==> config.mk <==
export PLATFORM = asap7
export DESIGN_NAME = multicycle_ctrl
export DESIGN_NICKNAME = d
export VERILOG_FILES = /design/src/rtl/mips_ctrl_pkg.sv /design/src/rtl/multicycle_ctrl.sv
export SDC_FILE = /design/constraint.sdc
export NUM_CORES = 1
export LEC_CHECK = 0
export BUFFER_PORTS_ARGS = -buffer_cell BUFx2_ASAP7_75t_R
export CELL_PAD_IN_SITES_DETAIL_PLACEMENT = 0
export CELL_PAD_IN_SITES_GLOBAL_PLACEMENT = 2
export CORE_MARGIN = 1.2
export CORE_UTILIZATION = 40
export CORNER = TC
export DETAILED_ROUTE_END_ITERATION = 16
export GPL_TIMING_DRIVEN = 0
export PLACE_DENSITY = 0.84
export SLEW_MARGIN = 40
export SYNTH_ARGS = -nofsm -noshare
export SYNTH_HDL_FRONTEND = slang
export SYNTH_SLANG_ARGS = --single-unit
==> constraint.sdc <==
# times in ps, capacitances in fF
create_clock -name clk -period 590 [get_ports clk]
set_input_delay 29.5 -clock clk [delete_from_list [all_inputs] [get_ports clk]]
set_output_delay 29.5 -clock clk [all_outputs]
set_load 2 [all_outputs]
==> src/rtl/mips_ctrl_pkg.sv <==
`default_nettype none
// ============================================================================
//  Module      : mips_ctrl_pkg
//  Description : Shared definitions for the multi-cycle MIPS control path:
//                FSM state encoding, opcode constants, ALU operation codes
//                (shared with the ALU control decoder) and the per-state
//                control-word decode used by multicycle_ctrl.
//  Revision    : 1.0 - initial release
// ============================================================================
package mips_ctrl_pkg;

    // ------------------------------------------------------------------
    // FSM state encoding (4 bit)
    // ------------------------------------------------------------------
    typedef logic [3:0] state_t;

    localparam state_t ST_IDLE     = 4'd0;
    localparam state_t ST_FETCH    = 4'd1;
    localparam state_t ST_DECODE   = 4'd2;
    localparam state_t ST_MEM_ADDR = 4'd3;
    localparam state_t ST_MEM_RD   = 4'd4;
    localparam state_t ST_MEM_WB   = 4'd5;
    localparam state_t ST_MEM_WR   = 4'd6;
    localparam state_t ST_EXEC_R   = 4'd7;
    localparam state_t ST_R_WB     = 4'd8;
    localparam state_t ST_EXEC_I   = 4'd9;
    localparam state_t ST_I_WB     = 4'd10;
    localparam state_t ST_BRANCH   = 4'd11;
    localparam state_t ST_JUMP     = 4'd12;

    // ------------------------------------------------------------------
    // Opcodes (IR[31:26])
    // ------------------------------------------------------------------
    localparam logic [5:0] OP_RTYPE = 6'b000000;
    localparam logic [5:0] OP_LW    = 6'b100011;
    localparam logic [5:0] OP_SW    = 6'b101011;
    localparam logic [5:0] OP_BEQ   = 6'b000100;
    localparam logic [5:0] OP_J     = 6'b000010;
    localparam logic [5:0] OP_ADDIU = 6'b001001;

    // ------------------------------------------------------------------
    // ALU operation requests to the ALU control decoder
    // ------------------------------------------------------------------
    localparam logic [1:0] ALU_OP_ADD   = 2'b00;
    localparam logic [1:0] ALU_OP_SUB   = 2'b01;
    localparam logic [1:0] ALU_OP_FUNCT = 2'b10;

    // ALU B-operand and PC source selects
    localparam logic [1:0] SRC_B_RT      = 2'b00;
    localparam logic [1:0] SRC_B_FOUR    = 2'b01;
    localparam logic [1:0] SRC_B_IMM     = 2'b10;
    localparam logic [1:0] SRC_B_IMM_SH2 = 2'b11;

    localparam logic [1:0] PC_SRC_ALU    = 2'b00;
    localparam logic [1:0] PC_SRC_ALUOUT = 2'b01;
    localparam logic [1:0] PC_SRC_JUMP   = 2'b10;

    // ------------------------------------------------------------------
    // Moore control word. ir_write and the fetch-time pc_write are not
    // part of it: they are gated by mem_ready in the top level.
    // ------------------------------------------------------------------
    typedef struct packed {
        logic       pc_write;
        logic       pc_write_cond;
        logic       iord;
        logic       mem_read;
        logic       mem_write;
        logic       reg_dst;
        logic       mem_to_reg;
        logic       reg_write;
        logic       alu_src_a;
        logic [1:0] alu_src_b;
        logic [1:0] alu_ct_op;
        logic [1:0] pc_source;
    } ctl_t;

    function automatic ctl_t ctl_decode(input state_t st);
        ctl_t c;
        c = '0;
        case (st)
            ST_FETCH: begin
                c.mem_read  = 1'b1;
                c.alu_src_b = SRC_B_FOUR;
                c.alu_ct_op = ALU_OP_ADD;
                c.pc_source = PC_SRC_ALU;
            end
            ST_DECODE: begin
                c.alu_src_b = SRC_B_IMM_SH2;
                c.alu_ct_op = ALU_OP_ADD;
            end
            ST_MEM_ADDR, ST_EXEC_I: begin
                c.alu_src_a = 1'b1;
                c.alu_src_b = SRC_B_IMM;
                c.alu_ct_op = ALU_OP_ADD;
            end
            ST_MEM_RD: begin
                c.iord     = 1'b1;
                c.mem_read = 1'b1;
            end
            ST_MEM_WB: begin
                c.mem_to_reg = 1'b1;
                c.reg_write  = 1'b1;
            end
            ST_MEM_WR: begin
                c.iord      = 1'b1;
                c.mem_write = 1'b1;
            end
            ST_EXEC_R: begin
                c.alu_src_a = 1'b1;
                c.alu_src_b = SRC_B_RT;
                c.alu_ct_op = ALU_OP_FUNCT;
            end
            ST_R_WB: begin
                c.reg_dst   = 1'b1;
                c.reg_write = 1'b1;
            end
            ST_I_WB: begin
                c.reg_write = 1'b1;
            end
            ST_BRANCH: begin
                c.alu_src_a     = 1'b1;
                c.alu_src_b     = SRC_B_RT;
                c.alu_ct_op     = ALU_OP_SUB;
                c.pc_source     = PC_SRC_ALUOUT;
                c.pc_write_cond = 1'b1;
            end
            ST_JUMP: begin
                c.pc_source = PC_SRC_JUMP;
                c.pc_write  = 1'b1;
            end
            default: c = '0;
        endcase
        return c;
    endfunction

    // States that hold a memory request open until mem_ready
    function automatic logic is_wait_state(input state_t st);
        return (st == ST_FETCH) || (st == ST_MEM_RD) || (st == ST_MEM_WR);
    endfunction

endpackage : mips_ctrl_pkg
`default_nettype wire

==> src/rtl/multicycle_ctrl.sv <==
`default_nettype none
// ============================================================================
//  Module      : multicycle_ctrl
//  Description : Main control FSM of the multi-cycle MIPS core. Sequences the
//                shared ALU, register file, PC, IR and unified memory; stalls
//                on mem_ready and aborts any access that waits MEM_TIMEOUT
//                cycles without completion (bus_err).
//  Ports       : clk, rst (async, active high)
//                opcode[5:0], zero, mem_ready            - inputs
//                pc_write, pc_write_cond, iord, mem_read, mem_write, ir_write,
//                reg_dst, mem_to_reg, reg_write, alu_src_a, alu_src_b[1:0],
//                alu_ct_op[1:0], pc_source[1:0], illegal_op, bus_err - outputs
//  Revision    : 1.0 - initial release
// ============================================================================
module multicycle_ctrl
    import mips_ctrl_pkg::*;
#(
    parameter int MEM_TIMEOUT = 15    // 1..255
) (
    input  logic       clk,
    input  logic       rst,
    input  logic [5:0] opcode,
    input  logic       zero,
    input  logic       mem_ready,
    output logic       pc_write,
    output logic       pc_write_cond,
    output logic       iord,
    output logic       mem_read,
    output logic       mem_write,
    output logic       ir_write,
    output logic       reg_dst,
    output logic       mem_to_reg,
    output logic       reg_write,
    output logic       alu_src_a,
    output logic [1:0] alu_src_b,
    output logic [1:0] alu_ct_op,
    output logic [1:0] pc_source,
    output logic       illegal_op,
    output logic       bus_err
);

    // Wait-counter value at which the next miss is the MEM_TIMEOUT-th one
    localparam logic [7:0] c_wait_last = 8'(MEM_TIMEOUT - 1);

    state_t     r_state;
    state_t     w_state_next;
    ctl_t       r_ctl;
    logic [7:0] r_wait_cnt;
    logic       r_illegal;
    logic       r_bus_err;
    logic       w_timeout;
    logic       w_illegal;
    logic       w_in_fetch;

    // zero is consumed by the datapath's branch gating, not by the sequencer
    logic       w_unused_zero;
    assign w_unused_zero = zero;

    // ------------------------------------------------------------------
    // Next-state logic
    // ------------------------------------------------------------------
    always_comb begin
        w_state_next = r_state;
        w_illegal    = 1'b0;
        w_timeout    = is_wait_state(r_state) && !mem_ready &&
                       (r_wait_cnt == c_wait_last);
        case (r_state)
            ST_IDLE:   w_state_next = ST_FETCH;
            ST_FETCH: begin
                if (mem_ready)      w_state_next = ST_DECODE;
                else if (w_timeout) w_state_next = ST_FETCH;
            end
            ST_DECODE: begin
                case (opcode)
                    OP_RTYPE:     w_state_next = ST_EXEC_R;
                    OP_LW, OP_SW: w_state_next = ST_MEM_ADDR;
                    OP_ADDIU:     w_state_next = ST_EXEC_I;
                    OP_BEQ:       w_state_next = ST_BRANCH;
                    OP_J:         w_state_next = ST_JUMP;
                    default: begin
                        // PC was already advanced in FETCH; just refetch
                        w_state_next = ST_FETCH;
                        w_illegal    = 1'b1;
                    end
                endcase
            end
            ST_MEM_ADDR: w_state_next = (opcode == OP_LW) ? ST_MEM_RD : ST_MEM_WR;
            ST_MEM_RD: begin
                if (mem_ready)      w_state_next = ST_MEM_WB;
                else if (w_timeout) w_state_next = ST_FETCH;
            end
            ST_MEM_WR: begin
                if (mem_ready || w_timeout) w_state_next = ST_FETCH;
            end
            ST_EXEC_R: w_state_next = ST_R_WB;
            ST_EXEC_I: w_state_next = ST_I_WB;
            ST_MEM_WB, ST_R_WB, ST_I_WB, ST_BRANCH, ST_JUMP:
                       w_state_next = ST_FETCH;
            default:   w_state_next = ST_IDLE;
        endcase
    end

    // ------------------------------------------------------------------
    // State, control word, wait counter and event pulses. The control word
    // is decoded from the next state so outputs come straight from flops.
    // The pulses are visible during the cycle after the event (first FETCH).
    // ------------------------------------------------------------------
    always_ff @(posedge clk or posedge rst) begin
        if (rst) begin
            r_state    <= ST_IDLE;
            r_ctl      <= '0;
            r_wait_cnt <= 8'd0;
            r_illegal  <= 1'b0;
            r_bus_err  <= 1'b0;
        end else begin
            r_state   <= w_state_next;
            r_ctl     <= ctl_decode(w_state_next);
            r_illegal <= w_illegal;
            r_bus_err <= w_timeout;
            // A timed-out fetch re-enters FETCH, which counts as a new entry
            if (is_wait_state(w_state_next) &&
                ((w_state_next != r_state) || w_timeout)) begin
                r_wait_cnt <= 8'd0;
            end else if (is_wait_state(r_state) && !mem_ready) begin
                r_wait_cnt <= r_wait_cnt + 8'd1;
            end
        end
    end

    // ------------------------------------------------------------------
    // Outputs. IR load and PC increment happen only on a completed fetch.
    // ------------------------------------------------------------------
    assign w_in_fetch    = (r_state == ST_FETCH);
    assign ir_write      = w_in_fetch && mem_ready;
    assign pc_write      = r_ctl.pc_write || (w_in_fetch && mem_ready);
    assign pc_write_cond = r_ctl.pc_write_cond;
    assign iord          = r_ctl.iord;
    assign mem_read      = r_ctl.mem_read;
    assign mem_write     = r_ctl.mem_write;
    assign reg_dst       = r_ctl.reg_dst;
    assign mem_to_reg    = r_ctl.mem_to_reg;
    assign reg_write     = r_ctl.reg_write;
    assign alu_src_a     = r_ctl.alu_src_a;
    assign alu_src_b     = r_ctl.alu_src_b;
    assign alu_ct_op     = r_ctl.alu_ct_op;
    assign pc_source     = r_ctl.pc_source;
    assign illegal_op    = r_illegal;
    assign bus_err       = r_bus_err;

endmodule : multicycle_ctrl
`default_nettype wire

=== Word-level counts from Yosys, hierarchy flattened ===
Cells that the tools add are included.

* Word-level logic and storage cells: 93
* Latch bits: 0
* RAM bits: 0
* Input port bits: 10
* Memories: 0
* Flip-flop bits (word level): 29
* Memory bits (read-only): 0
* Output and inout port bits: 18

* Divide/modulo/power cells: 0
* Eq/ne operators: 31
* $lt $le $gt $ge: 0
* Shift-type cells: 0
* Bitwise gates (word level): 0
* Multipliers: 0
* Muxes and demuxes: 22
* Reductions and logical operators: 23
* $add $sub $neg: 1

{| class="wikitable"
|+ Operators by type and width
! cell !! number
|-
| equality test 4 bit (second input constant) || 10
|-
| one-hot mux 4 bit (5 select lines) || 2
|-
| equality test 4 x 3 -> 1 bit (second input constant) || 8
|-
| one-hot mux 4 bit (8 select lines) || 1
|-
| equality test 4 x 2 -> 1 bit (second input constant) || 4
|-
| two-way mux 4 bit || 4
|-
| two-way mux 8 bit || 2
|-
| equality test 6 bit (second input constant) || 2
|-
| OR reduction 6 bit || 2
|-
| two-way mux 1 bit || 11
|-
| adder 8 x 1 -> 8 bit (second input constant) || 1
|-
| equality test 4 x 1 -> 1 bit (second input constant) || 2
|-
| equality test 8 x 4 -> 1 bit (second input constant) || 1
|-
| OR reduction 2 bit || 4
|-
| logical OR 1 bit || 7
|-
| equality test 6 x 2 -> 1 bit (second input constant) || 1
|-
| equality test 6 x 3 -> 1 bit (second input constant) || 1
|-
| equality test 6 x 4 -> 1 bit (second input constant) || 1
|-
| logical NOT 6 bit || 1
|-
| logical AND 1 bit || 4
|-
| logical NOT 4 bit || 1
|-
| inequality test 4 bit || 1
|-
| one-hot mux 2 bit (2 select lines) || 1
|-
| OR reduction 4 bit || 1
|-
| 4 further kinds || 4
|}

=== Longest topological paths before layout ===
Gate-level depths: netlist of the first run.

* Depth in word-level cells: 13
* Gate-level depth with buffers: 11
* Mapped depth without buffers: 9

=== Least setup slack after synthesis of the first run ===
No wires, ideal clock.

* Path type: reg-to-reg
* Start point: register r_wait_cnt[2]
* End point: register r_wait_cnt[0]
* Path slack: 219.6 ps
* Path buffers: 2
* Setup time: 19.7 ps
* Period minus slack after synthesis: 370.4 ps
* Stages on the path, launching flop included: 11
* Arrival: 350.7 ps
* Data required time: 570.3 ps
* Cell sequence: DFFASRHQNx1 OR3x1 OR4x1 AO211x2 AO21x1 BUFx4f OR3x2 AO21x1 BUFx3 NAND2x1 OA211x2

* Word-level cells in the longest chain between the ends: 10
* Elaborated cells on any way between the ends: 18
* Those cells by class: eq/ne (5); mux (6); reduce/logical (7)

{| class="wikitable"
|+ RTL lines
! item !! line !! text
|-
| start: declaration || multicycle_ctrl.sv:48 || <nowiki>logic [7:0] r_wait_cnt;</nowiki>
|-
| start signal: assignment || multicycle_ctrl.sv:125 || <nowiki>r_wait_cnt <= r_wait_cnt + 8'd1;</nowiki>
|-
| equality test 8 x 4 -> 1 bit * || multicycle_ctrl.sv:66 || <nowiki>(r_wait_cnt == c_wait_last);</nowiki>
|-
| logical AND 1 bit * || multicycle_ctrl.sv:65 || <nowiki>w_timeout = is_wait_state(r_state) && !mem_ready &&</nowiki>
|-
| two-way mux 4 bit or logical OR 1 bit (tied branches) || multicycle_ctrl.sv:71, multicycle_ctrl.sv:90, multicycle_ctrl.sv:93 ||
|-
| two-way mux 4 bit (on tied branches) || multicycle_ctrl.sv:70, multicycle_ctrl.sv:89, multicycle_ctrl.sv:93 ||
|-
| one-hot mux 4 bit (8 select lines) * || multicycle_ctrl.sv:67 || <nowiki>case (r_state)</nowiki>
|-
| net w_state_next[2] || multicycle_ctrl.sv:46 || <nowiki>state_t w_state_next;</nowiki>
|-
| equality test 4 x 1 -> 1 bit or equality test 4 x 3 -> 1 bit (tied branches) || mips_ctrl_pkg.sv:138 || <nowiki>return (st == ST_FETCH) || (st == ST_MEM_RD) || (st == ST_MEM_WR);</nowiki>
|-
| logical OR 1 bit (2 in series) || mips_ctrl_pkg.sv:138 ||
|-
| logical AND 1 bit * || multicycle_ctrl.sv:121 || <nowiki>if (is_wait_state(w_state_next) &&</nowiki>
|-
| two-way mux 8 bit or nonzero test 2 bit (tied branches) || n/a ||
|}

The timed path passes the listed nets; every way through them passes the cells marked *.
A chain may end at the register's enable or synchronous reset.

=== Final worst setup path of the first run ===
Same ends and word-level chain as after synthesis.

==> results.py, run 1 <==
metrics = {
    "yosys": {
        "postSynthCellCount": 173,
        "synth-seq-cells": 26,
        "avgSynthCellArea_um2": 0.134,
        "synthTopCellsByCount": "INVx1 (30), DFFASRHQNx1 (26), NAND2x1 (12), NOR2x1 (9), OR3x1 (9)",
        "synth.area.top_cells": "DFFASRHQNx1 (43%), INVx1 (5.7%), NAND2x1 (4.5%), OA211x2 (3.5%), OAI21x1 (3.5%)",
        "ys_warn_count": 1,
        "synth_ff_type": "DFFASRHQNx1",
        "yosysMostFrequentCell": "INVx1",
        "async_reset_ff_share_pct": 100,
        "ys_types": 33,
        "syn_area_um2": 23.2,
        "yosysTopAreaCell": "DFFASRHQNx1",
        "synth_top_area_share_pct": 42.5,
        "ys_seq_area_share_pct": 42.5,
    },
    "cts": {
        "cts_tree": "built",
        "path_clk_slew_ps": 45,
        "clk_latency_ps": 51,
        "cts_num_sinks": 26,
        "numCtsBuffers": 3,
        "clockBufferDepth": 2,
        "cts_root_buf": "BUFx2",
        "h-tree-depth": 1,
        "cts_setup_buffers": 0,
        "cts_resized": 0,
    },
    "hold_path": {
        "hold_path.class": "in -> async",
    },
    "setup_path": {
        "path_cells": "OR3x1, OR4x1, AO211x2, AO21x1, BUFx4f, OR3x2, AO21x1, BUFx3, NAND2x1, OA211x2",
        "cp-start-kind": "flop",
        "timing.rr.end": "r_wait_cnt[0]$_DFFE_PP0P_",
        "slowest_delay_ps": 78,
        "path_class": "reg -> reg",
        "cp_data_arrival_time_ps": 438,
        "rr_worst_depth": 10,
        "ff2ff_setup_slack_ps": 193,
        "cpMaxStageDelayCell": "DFFASRHQNx1",
        "crit_path_max_fanout": 8,
        "path_buf_inv": 2,
        "cpLargestDelayFamily": "simple AND/OR/NAND/NOR gates",
        "critPathRequiredTime_ps": 631,
        "path_common_cell": "AO21x1",
        "r2r_start": "r_wait_cnt[2]$_DFFE_PP0P_",
        "cp-end-kind": "flop",
    },
    "power": {
        "ir_drop_mv": 1.72,
        "power.leakage_nw": 20.0,
        "power.density_nw_per_um2": 8500,
    },
    "sta": {
        "finalSetupViolCount": 0,
        "finalHoldViolCount": 0,
        "max_freq_mhz": 2520,
        "finalWorstSetupSlack_ps": 193,
        "period_share_pct": 67.2,
        "rsz0062_at_grt": "false",
        "holdWs_ps": 10.3,
        "tightestPinTransition_ps": 111,
        "fin_skew_ps": 4.86,
        "tns_ps": 0,
        "slew_headroom_pct": 65.2,
        "slew_viol_final": 0,
        "period_minus_slack_ps": 397,
    },
    "routing": {
        "first_iter_violations": 77,
        "vias_per_cell": 5.90,
        "drc_errors": 0,
        "wl_um": 412,
        "drtAntennaViolNets": 0,
        "dr.pass1.iters": 3,
        "wire_per_inst_um": 1.46,
        "vias": 1671,
    },
    "global_routing": {
        "grt_pass1_vias": 1594,
        "grt_max_degree": 27,
        "grt_pass1_wl_um": 697,
        "grt-ovfl-total": 0,
        "track_usage_pct": 5.25,
    },
    "floorplanning": {
        "start_util_pct": 42.1,
        "fp.dieArea_um2": 100,
        "fp.dieW_um": 10.0,
        "core_region_area_um2": 55.1,
        "die_h_um": 10.0,
        "boundaryPins": 28,
        "num_rows": 27,
    },
    "finish": {
        "diodes": 0,
        "fillers": 318,
        "ff_latch_area_um2": 9.86,
        "multi_input_area_um2": 10.8,
        "fin_cells": 283,
        "fin_util_pct": 51.0,
        "largest_reg_flops": 8,
        "syn2layout_area_growth_pct": 21.3,
        "fin_nets": 240,
        "largest-register": "r_wait_cnt",
        "layout-drive-gt1-share_pct": 33.2,
        "top_regs": "r_wait_cnt (8), r_state (4)",
    },
    "placed_design": {
        "placedCellCount": 277,
        "dp_slack_ps": 199,
        "dp_hpwl_um": 326,
        "io_buffers": 25,
        "globalplace.congestion": 0.580,
    },
    "job": {
        "cap_viol_max_count": 0,
    },
    "outcome": {
        "status": "complete, no violations",
    },
}
[kinds of logic after synthesis]
| family | count (synthesis) | synth area share (%) |
|---|---|---|
| other | 1 | 0.189 |
| and+or+nand+nor | 64 | 25.6 |
| buffers and inverters | 42 | 10.6 |
| AOI/OAI and AO/OA | 35 | 17.7 |
| DFF | 26 | 42.5 |
| xor gates and xnor gates | 5 | 3.46 |
[power by group]
part           internal, mW  switching, mW
Clock               0.00604         0.0160
Combinational        0.0680         0.0862
Sequential           0.0559        0.00690
[layer usage]
layer,wire length [um],global-route usage [%],share of wire [%]
M2,156,10.8,38
M3,208,11.5,50
M4,32,1.62,7.8
M5,15,1.26,3.6
M6,0,0,0
M7,0,0,0
[cell usage in the layout (no fill, tap or decap)]
| master | count |
|---|---|
| BUFx2 | 34 |
| INVx1 | 29 |
| DFFASRHQNx1 | 26 |
| TIEHIx1 | 26 |
| NAND2x1 | 12 |
| OR3x1 | 9 |
| NOR2x1 | 9 |
| OR4x1 | 8 |
| AO21x1 | 8 |
| AND3x1 | 8 |
| OAI21x1 | 7 |
| OA211x2 | 7 |
| AND2x2 | 6 |
| OR2x2 | 5 |
| AOI21x1 | 4 |
| BUFx3 | 3 |
| XNOR2x2 | 3 |
| INVx2 | 2 |
| BUFx4f | 2 |
| AOI211x1 | 2 |
| BUFx6f | 2 |
| AO32x1 | 2 |
| AND4x1 | 2 |
| XOR2x2 | 2 |
| OA21x2 | 2 |
| AO211x2 | 1 |
| AND4x2 | 1 |
| AND5x1 | 1 |
| AND2x4 | 1 |
| AO222x2 | 1 |
| OR3x2 | 1 |
| AO21x2 | 1 |
| NOR2x2 | 1 |
| INVx3 | 1 |
[worst reg2reg max path: cells and delay by family (launching register included)]
family | cells | stage delay [ps]
compound gates | 4 | 109
buf+inv | 2 | 50
flops | 1 | 78
simple gates | 4 | 150
[final cells by class]
| type | count | share of cell area, % |
|---|---|---|
| buffer | 11 | 3.84 |
| tap | 54 | 5.60 |
| clock inverter | 1 | 0.259 |
| sequential | 26 | 35.0 |
| inverter | 31 | 4.92 |
| tie | 26 | 4.04 |
| timing repair buffer | 27 | 7.00 |
| clock buffer | 3 | 0.778 |
| multi-input combinational | 104 | 38.5 |
[timing repair]
action	in CTS	in global routing
hold endpoints to repair	27	0
endpoints found under the setup margin	0	0
hold buffers	2	0
[stage by stage]
stage                     area, um^2  power (mW)
after floorplan                 24.3       0.195
after global placement          27.7       0.218
after detailed placement        27.7       0.219
after CTS                       28.1       0.241
after global routing            28.1       0.250
final                           28.1       0.239
[worst max path at each step]
stage,cells after the start,endpoint,from,slack [ps]
6_report,10,r_wait_cnt[0]$_DFFE_PP0P_,r_wait_cnt[2]$_DFFE_PP0P_,193
5_1_grt,10,r_wait_cnt[0]$_DFFE_PP0P_,r_wait_cnt[2]$_DFFE_PP0P_,185
4_1_cts,10,r_wait_cnt[0]$_DFFE_PP0P_,r_wait_cnt[2]$_DFFE_PP0P_,194
3_5_place_dp,10,r_wait_cnt[0]$_DFFE_PP0P_,r_wait_cnt[2]$_DFFE_PP0P_,199
3_3_place_gp,10,r_wait_cnt[0]$_DFFE_PP0P_,r_wait_cnt[2]$_DFFE_PP0P_,200
2_1_floorplan,10,r_wait_cnt[0]$_DFFE_PP0P_,r_wait_cnt[2]$_DFFE_PP0P_,220
Note: power is estimated with default switching activity, not from simulation.
==> run 2, diff against run 1 <==
Settings changed: CORE_UTILIZATION 40 to 37, PLACE_DENSITY 0.84 to 0.78.
Clock period 590 ps to 367 ps, I/O delays scaled along.
==> run 2 against run 1 <==
  * Hold slack worse by 8.0 ps
  * Total power is 82% higher
  * Clock skew is 1.9 ps higher
  * Critical path type unchanged
==> results.py, run 2 (same netlist as run 1, synthesis figures left out) <==
metrics = {
    "power": {
        "p_total_mw": 0.436,
        "power_frac_seq_pct": 23.0,
        "swShare_pct": 43.1,
        "power_switching_mw": 0.188,
        "pwr-share-clk_pct": 8.2,
        "ir_drop_mv": 2.91,
        "combPwrFrac_pct": 68.7,
        "p_int_mw": 0.248,
        "power.leakage_nw": 23.3,
        "power.density_nw_per_um2": 14500,
    },
    "setup_path": {
        "critPathRequiredTime_ps": 401,
        "cp_data_arrival_time_ps": 396,
        "crit_path_max_fanout": 6,
        "ff2ff_setup_slack_ps": 5,
        "cp-start-kind": "flop",
        "path_class": "reg -> reg",
        "r2r_start": "r_wait_cnt[1]$_DFFE_PP0P_",
        "rr_worst_depth": 8,
        "cp-end-kind": "flop",
        "timing.rr.end": "r_wait_cnt[7]$_DFFE_PP0P_",
    },
    "routing": {
        "vias_per_cell": 5.77,
        "wire_per_inst_um": 1.52,
        "dr.pass1.iters": 4,
        "first_iter_violations": 58,
        "drc_errors": 0,
        "drtAntennaViolNets": 0,
        "vias": 1747,
        "wl_um": 461,
    },
    "cts": {
        "clk_latency_ps": 53,
        "cts_root_buf": "BUFx2",
        "cts_num_sinks": 26,
        "cts_tree": "built",
        "numCtsBuffers": 3,
        "clockBufferDepth": 2,
        "path_clk_slew_ps": 47,
        "h-tree-depth": 1,
    },
    "finish": {
        "largest-register": "r_wait_cnt",
        "fillers": 338,
        "syn2layout_area_growth_pct": 29.4,
        "final_common_cell": "BUFx2",
        "fin_nets": 258,
        "top_regs": "r_wait_cnt (8), r_state (4)",
        "fin_util_pct": 50.7,
        "fin_area_um2": 30.0,
        "largest_reg_flops": 8,
        "diodes": 0,
        "layout-drive-gt1-share_pct": 40.5,
        "layout_common_cells": "BUFx2 (33), INVx1 (27), DFFASRHQNx1 (26), TIEHIx1 (26), BUFx3 (21)",
        "fin_cells": 303,
    },
    "floorplanning": {
        "start_util_pct": 39.2,
        "num_rows": 28,
        "boundaryPins": 28,
        "die_h_um": 10.3,
        "core_region_area_um2": 59.2,
        "fp.dieW_um": 10.3,
        "fp.dieArea_um2": 106,
    },
    "sta": {
        "finalWorstSetupSlack_ps": 5.22,
        "finalSetupViolCount": 0,
        "slew_headroom_pct": 64.0,
        "tightestPinTransition_ps": 115,
        "period_share_pct": 98.6,
        "period_minus_slack_ps": 362,
        "finalHoldViolCount": 0,
        "slew_viol_final": 0,
        "max_freq_mhz": 2760,
        "fin_skew_ps": 6.75,
        "rsz0062_at_grt": "true",
    },
    "global_routing": {
        "grt_max_degree": 27,
        "grt_pass1_wl_um": 752,
        "grt_pass1_vias": 1579,
        "track_usage_pct": 5.25,
        "grt-ovfl-total": 0,
    },
    "hold_path": {
        "hold_path.class": "in -> reg",
        "holdPathStages": 4,
        "holdPathEnd": "illegal_op$_DFF_PP0_",
        "worstHoldStart": "opcode[4]",
    },
    "placed_design": {
        "io_buffers": 25,
        "dp_slack_ps": -23.2,
        "placed_cell_area_um2": 27.8,
        "placedCellCount": 279,
        "dp_hpwl_um": 342,
        "globalplace.congestion": 0.541,
    },
    "job": {
        "cap_viol_max_count": 0,
    },
    "outcome": {
        "status": "complete, no violations",
    },
}
## run 2: power groups by stage
stage               Combinational [mW]  Clock [mW]  Sequential [mW]
global placement                 0.249           0            0.103
detailed placement               0.250           0            0.104
finish                           0.299      0.0359            0.100
CTS                              0.277      0.0364            0.100
floorplan                        0.212           0            0.102
global route                     0.314      0.0388            0.102
## run 2: how the worst max path moves through the flow
stage,start,end,slack [ps],cells after the start
after global routing,r_wait_cnt[1]$_DFFE_PP0P_,r_wait_cnt[7]$_DFFE_PP0P_,-3,8
final,r_wait_cnt[1]$_DFFE_PP0P_,r_wait_cnt[7]$_DFFE_PP0P_,5,8
after CTS,r_wait_cnt[1]$_DFFE_PP0P_,r_wait_cnt[7]$_DFFE_PP0P_,-3,9
after detailed placement,r_wait_cnt[2]$_DFFE_PP0P_,r_wait_cnt[0]$_DFFE_PP0P_,-23,10
after global placement,r_wait_cnt[2]$_DFFE_PP0P_,r_wait_cnt[7]$_DFFE_PP0P_,-21,9
after floorplan,r_wait_cnt[2]$_DFFE_PP0P_,r_wait_cnt[0]$_DFFE_PP0P_,-0.8,10
## run 2: metrics by stage
| stage | TNS, ps | hold WS (ps) |
|---|---|---|
| finish | 0 | 2.31 |
| global route | -3.19 | 1.41 |
| CTS | -4.57 | 0.829 |
| detailed placement | -99.2 | 48.0 |
| global placement | -84.4 | 49.6 |
| floorplan | -0.807 | 25.5 |
## run 2: area by class of cell
cell class | instances | area, um^2 | area share, %
repair buffers | 48 | 3.82 | 12.7
inverters | 31 | 1.43 | 4.76
plain buffers | 8 | 0.904 | 3.01
clock inverters | 1 | 0.0729 | 0.243
multi-input cells | 104 | 10.9 | 36.4
tie cells | 26 | 1.14 | 3.79
flip-flops and latches | 26 | 9.86 | 32.8
well taps | 56 | 1.63 | 5.44
clock buffers | 3 | 0.219 | 0.729
## run 2: critical path, cell delays in order, from the launching register on
cell	delay, ps
DFFASRHQNx1	72
OR3x1	36
OR4x1	43
AO211x2	29
AO21x2	31
OR3x2	45
AO21x2	37
OR3x1	33
AOI21x1	13
## run 2: metal layers
metal | part of all wire, % | vias to the layer above | global-route usage (%) | wire [um]
M7 | 0 | - | 0 | 0
M6 | 0 | 0 | 0 | 0
M5 | 2.6 | 0 | 1.12 | 12
M4 | 6.3 | 15 | 1.56 | 29
M3 | 50 | 93 | 10.8 | 232
M2 | 40 | 947 | 11.7 | 186
M1 | - | 692 | - | -
## run 2: repair_timing
action                                  in CTS  in global routing
resized for setup                           10                  3
pin swaps                                    7                  8
endpoints found under the setup margin       9                  5
hold buffers                                 2                  1
endpoints found under the hold margin       27                  2
setup buffers                               14                  6
==> run 3, diff against run 2 <==
Settings changed: RECOVER_POWER from default to 50.
==> run 3 against run 2 <==
  * Total power hardly changed
  * Count of clock-buffer cells in the layout stayed put
  * Utilization about the same
  * Critical path depth did not move
  * Flip-flop and latch count stayed put
  * Final cell count unchanged
  * Critical path type unchanged
  * Routed wire length did not move
  * Non-clock buffer count stayed put
  * Clock power barely moved
  * Hold slack unchanged
  * Register-to-register slack hardly changed
  * Maximum frequency did not move
==> results.py, run 3 (same netlist as run 1, synthesis figures left out) <==
metrics = {
    "setup_path": {
        "cp-start-kind": "flop",
        "cp_data_arrival_time_ps": 396,
        "timing.rr.end": "r_wait_cnt[7]$_DFFE_PP0P_",
        "r2r_start": "r_wait_cnt[1]$_DFFE_PP0P_",
        "cp-startpoint": "r_wait_cnt[1]$_DFFE_PP0P_",
        "cp-end-kind": "flop",
        "crit_path_max_fanout": 6,
        "cpMaxStageDelayCell": "DFFASRHQNx1",
        "slowest_delay_ps": 72,
        "path_buf_inv": 0,
        "critPathRequiredTime_ps": 401,
        "cpLargestDelayFamily": "simple AND/OR/NAND/NOR gates",
        "path_class": "reg -> reg",
        "ff2ff_setup_slack_ps": 5,
        "cp.depth": 8,
        "rr_worst_depth": 8,
        "path_cells": "OR3x1, OR4x1, AO211x2, AO21x2, OR3x2, AO21x2, OR3x1, AOI21x1",
        "cp-endpoint": "r_wait_cnt[7]$_DFFE_PP0P_",
    },
    "routing": {
        "drtAntennaViolNets": 0,
        "dr.pass1.iters": 4,
        "first_iter_violations": 58,
        "drc_errors": 0,
        "wl_um": 461,
        "wire_per_inst_um": 1.52,
        "vias": 1747,
        "vias_per_cell": 5.77,
    },
    "power": {
        "pwr-share-clk_pct": 8.2,
        "power_switching_mw": 0.188,
        "p_int_mw": 0.248,
        "swShare_pct": 43.1,
        "power.density_nw_per_um2": 14500,
        "power.leakage_nw": 23.3,
        "ir_drop_mv": 2.91,
        "power_frac_seq_pct": 23.0,
        "combPwrFrac_pct": 68.7,
    },
    "global_routing": {
        "grt_pass1_wl_um": 752,
        "grt-ovfl-total": 0,
        "track_usage_pct": 5.25,
        "grt_max_degree": 27,
        "grt_pass1_vias": 1579,
    },
    "finish": {
        "multi_input_area_um2": 10.9,
        "ff_latch_area_um2": 9.86,
        "syn2layout_area_growth_pct": 29.4,
        "largest-register": "r_wait_cnt",
        "top_regs": "r_wait_cnt (8), r_state (4)",
        "fillers": 337,
        "largest_reg_flops": 8,
        "final_common_cell": "BUFx2",
        "diodes": 0,
        "fin_nets": 258,
        "fin_cells": 303,
        "layout-drive-gt1-share_pct": 40.1,
        "layout_common_cells": "BUFx2 (33), INVx1 (28), DFFASRHQNx1 (26), TIEHIx1 (26), BUFx3 (21)",
        "fin_util_pct": 50.7,
    },
    "cts": {
        "cts_num_sinks": 26,
        "clk_latency_ps": 53,
        "numCtsBuffers": 3,
        "path_clk_slew_ps": 47,
        "h-tree-depth": 1,
        "cts_root_buf": "BUFx2",
        "clockBufferDepth": 2,
        "cts_tree": "built",
    },
    "sta": {
        "period_share_pct": 98.6,
        "tns_ps": 0,
        "finalWorstSetupSlack_ps": 5.22,
        "period_minus_slack_ps": 362,
        "max_freq_mhz": 2760,
        "holdWs_ps": 2.31,
        "rsz0062_at_grt": "true",
        "slew_viol_final": 0,
        "finalSetupViolCount": 0,
        "slew_headroom_pct": 31.7,
        "tightestPinTransition_ps": 218,
        "fin_skew_ps": 6.75,
        "finalHoldViolCount": 0,
    },
    "hold_path": {
        "hold_path.class": "in -> reg",
    },
    "floorplanning": {
        "start_util_pct": 39.2,
        "die_h_um": 10.3,
        "boundaryPins": 28,
        "fp.dieArea_um2": 106,
        "fp.dieW_um": 10.3,
        "num_rows": 28,
        "core_region_area_um2": 59.2,
    },
    "job": {
        "cap_viol_max_count": 0,
    },
    "placed_design": {
        "dp_slack_ps": -23.2,
        "globalplace.congestion": 0.541,
        "placedCellCount": 279,
        "dp_hpwl_um": 342,
        "io_buffers": 25,
    },
    "outcome": {
        "status": "complete, no violations",
    },
}
-- run 3: what timing repair did --
item,4_1_cts,5_1_grt
hold buffers,2,1
endpoints found under the hold margin,27,2
setup endpoints to repair,9,5
setup buffers,14,6
gates resized for setup,10,3
pin swaps,7,8
-- run 3: tightest hold or removal path: stages --
cell,delay [ps]
BUFx2,15
BUFx2,20
INVx1,12
AOI21x1,12
-- run 3: metal layers --
layer	routed length, um	global-route usage, %
M2	186	11.7
M3	232	10.8
M4	29	1.56
M5	12	1.12
M6	0	0
M7	0	0
-- run 3: final cells by class --
type                    count  share of cell area [%]
repair buffers             48                    12.7
well taps                  56                    5.44
inverters                  31                    4.72
clock inverters             1                   0.243
tie cells                  26                    3.79
multi-input cells         104                    36.5
plain buffers               8                    3.01
clock buffers               3                   0.729
flip-flops and latches     26                    32.9
-- run 3: power by group through the flow --
| stage | logic, mW | registers, mW | clock network, mW |
|---|---|---|---|
| finish | 0.299 | 0.100 | 0.0359 |
| global route | 0.314 | 0.102 | 0.0388 |
| CTS | 0.277 | 0.100 | 0.0364 |
| detailed placement | 0.250 | 0.104 | 0 |
| global placement | 0.249 | 0.103 | 0 |
| floorplan | 0.212 | 0.102 | 0 |
-- run 3: worst min path at each step --
| stage | from | end | slack [ps] | cells past startpoint |
|---|---|---|---|---|
| 3_5_place_dp | rst | mem_write$_DFF_PP0_ | 48 | 2 |
| 6_report | opcode[4] | illegal_op$_DFF_PP0_ | 2 | 4 |
| 4_1_cts | rst | mem_write$_DFF_PP0_ | 0.8 | 3 |
| 2_1_floorplan | opcode[4] | illegal_op$_DFF_PP0_ | 25 | 2 |
| 3_3_place_gp | opcode[4] | illegal_op$_DFF_PP0_ | 50 | 3 |
| 5_1_grt | opcode[4] | illegal_op$_DFF_PP0_ | 1 | 4 |
-- run 3: stage by stage --
stage	power (mW)	cell area, um^2
after floorplan	0.314	24.3
after global placement	0.352	27.8
after detailed placement	0.354	27.8
after CTS	0.414	29.5
after global routing	0.455	30.0
final	0.436	30.0
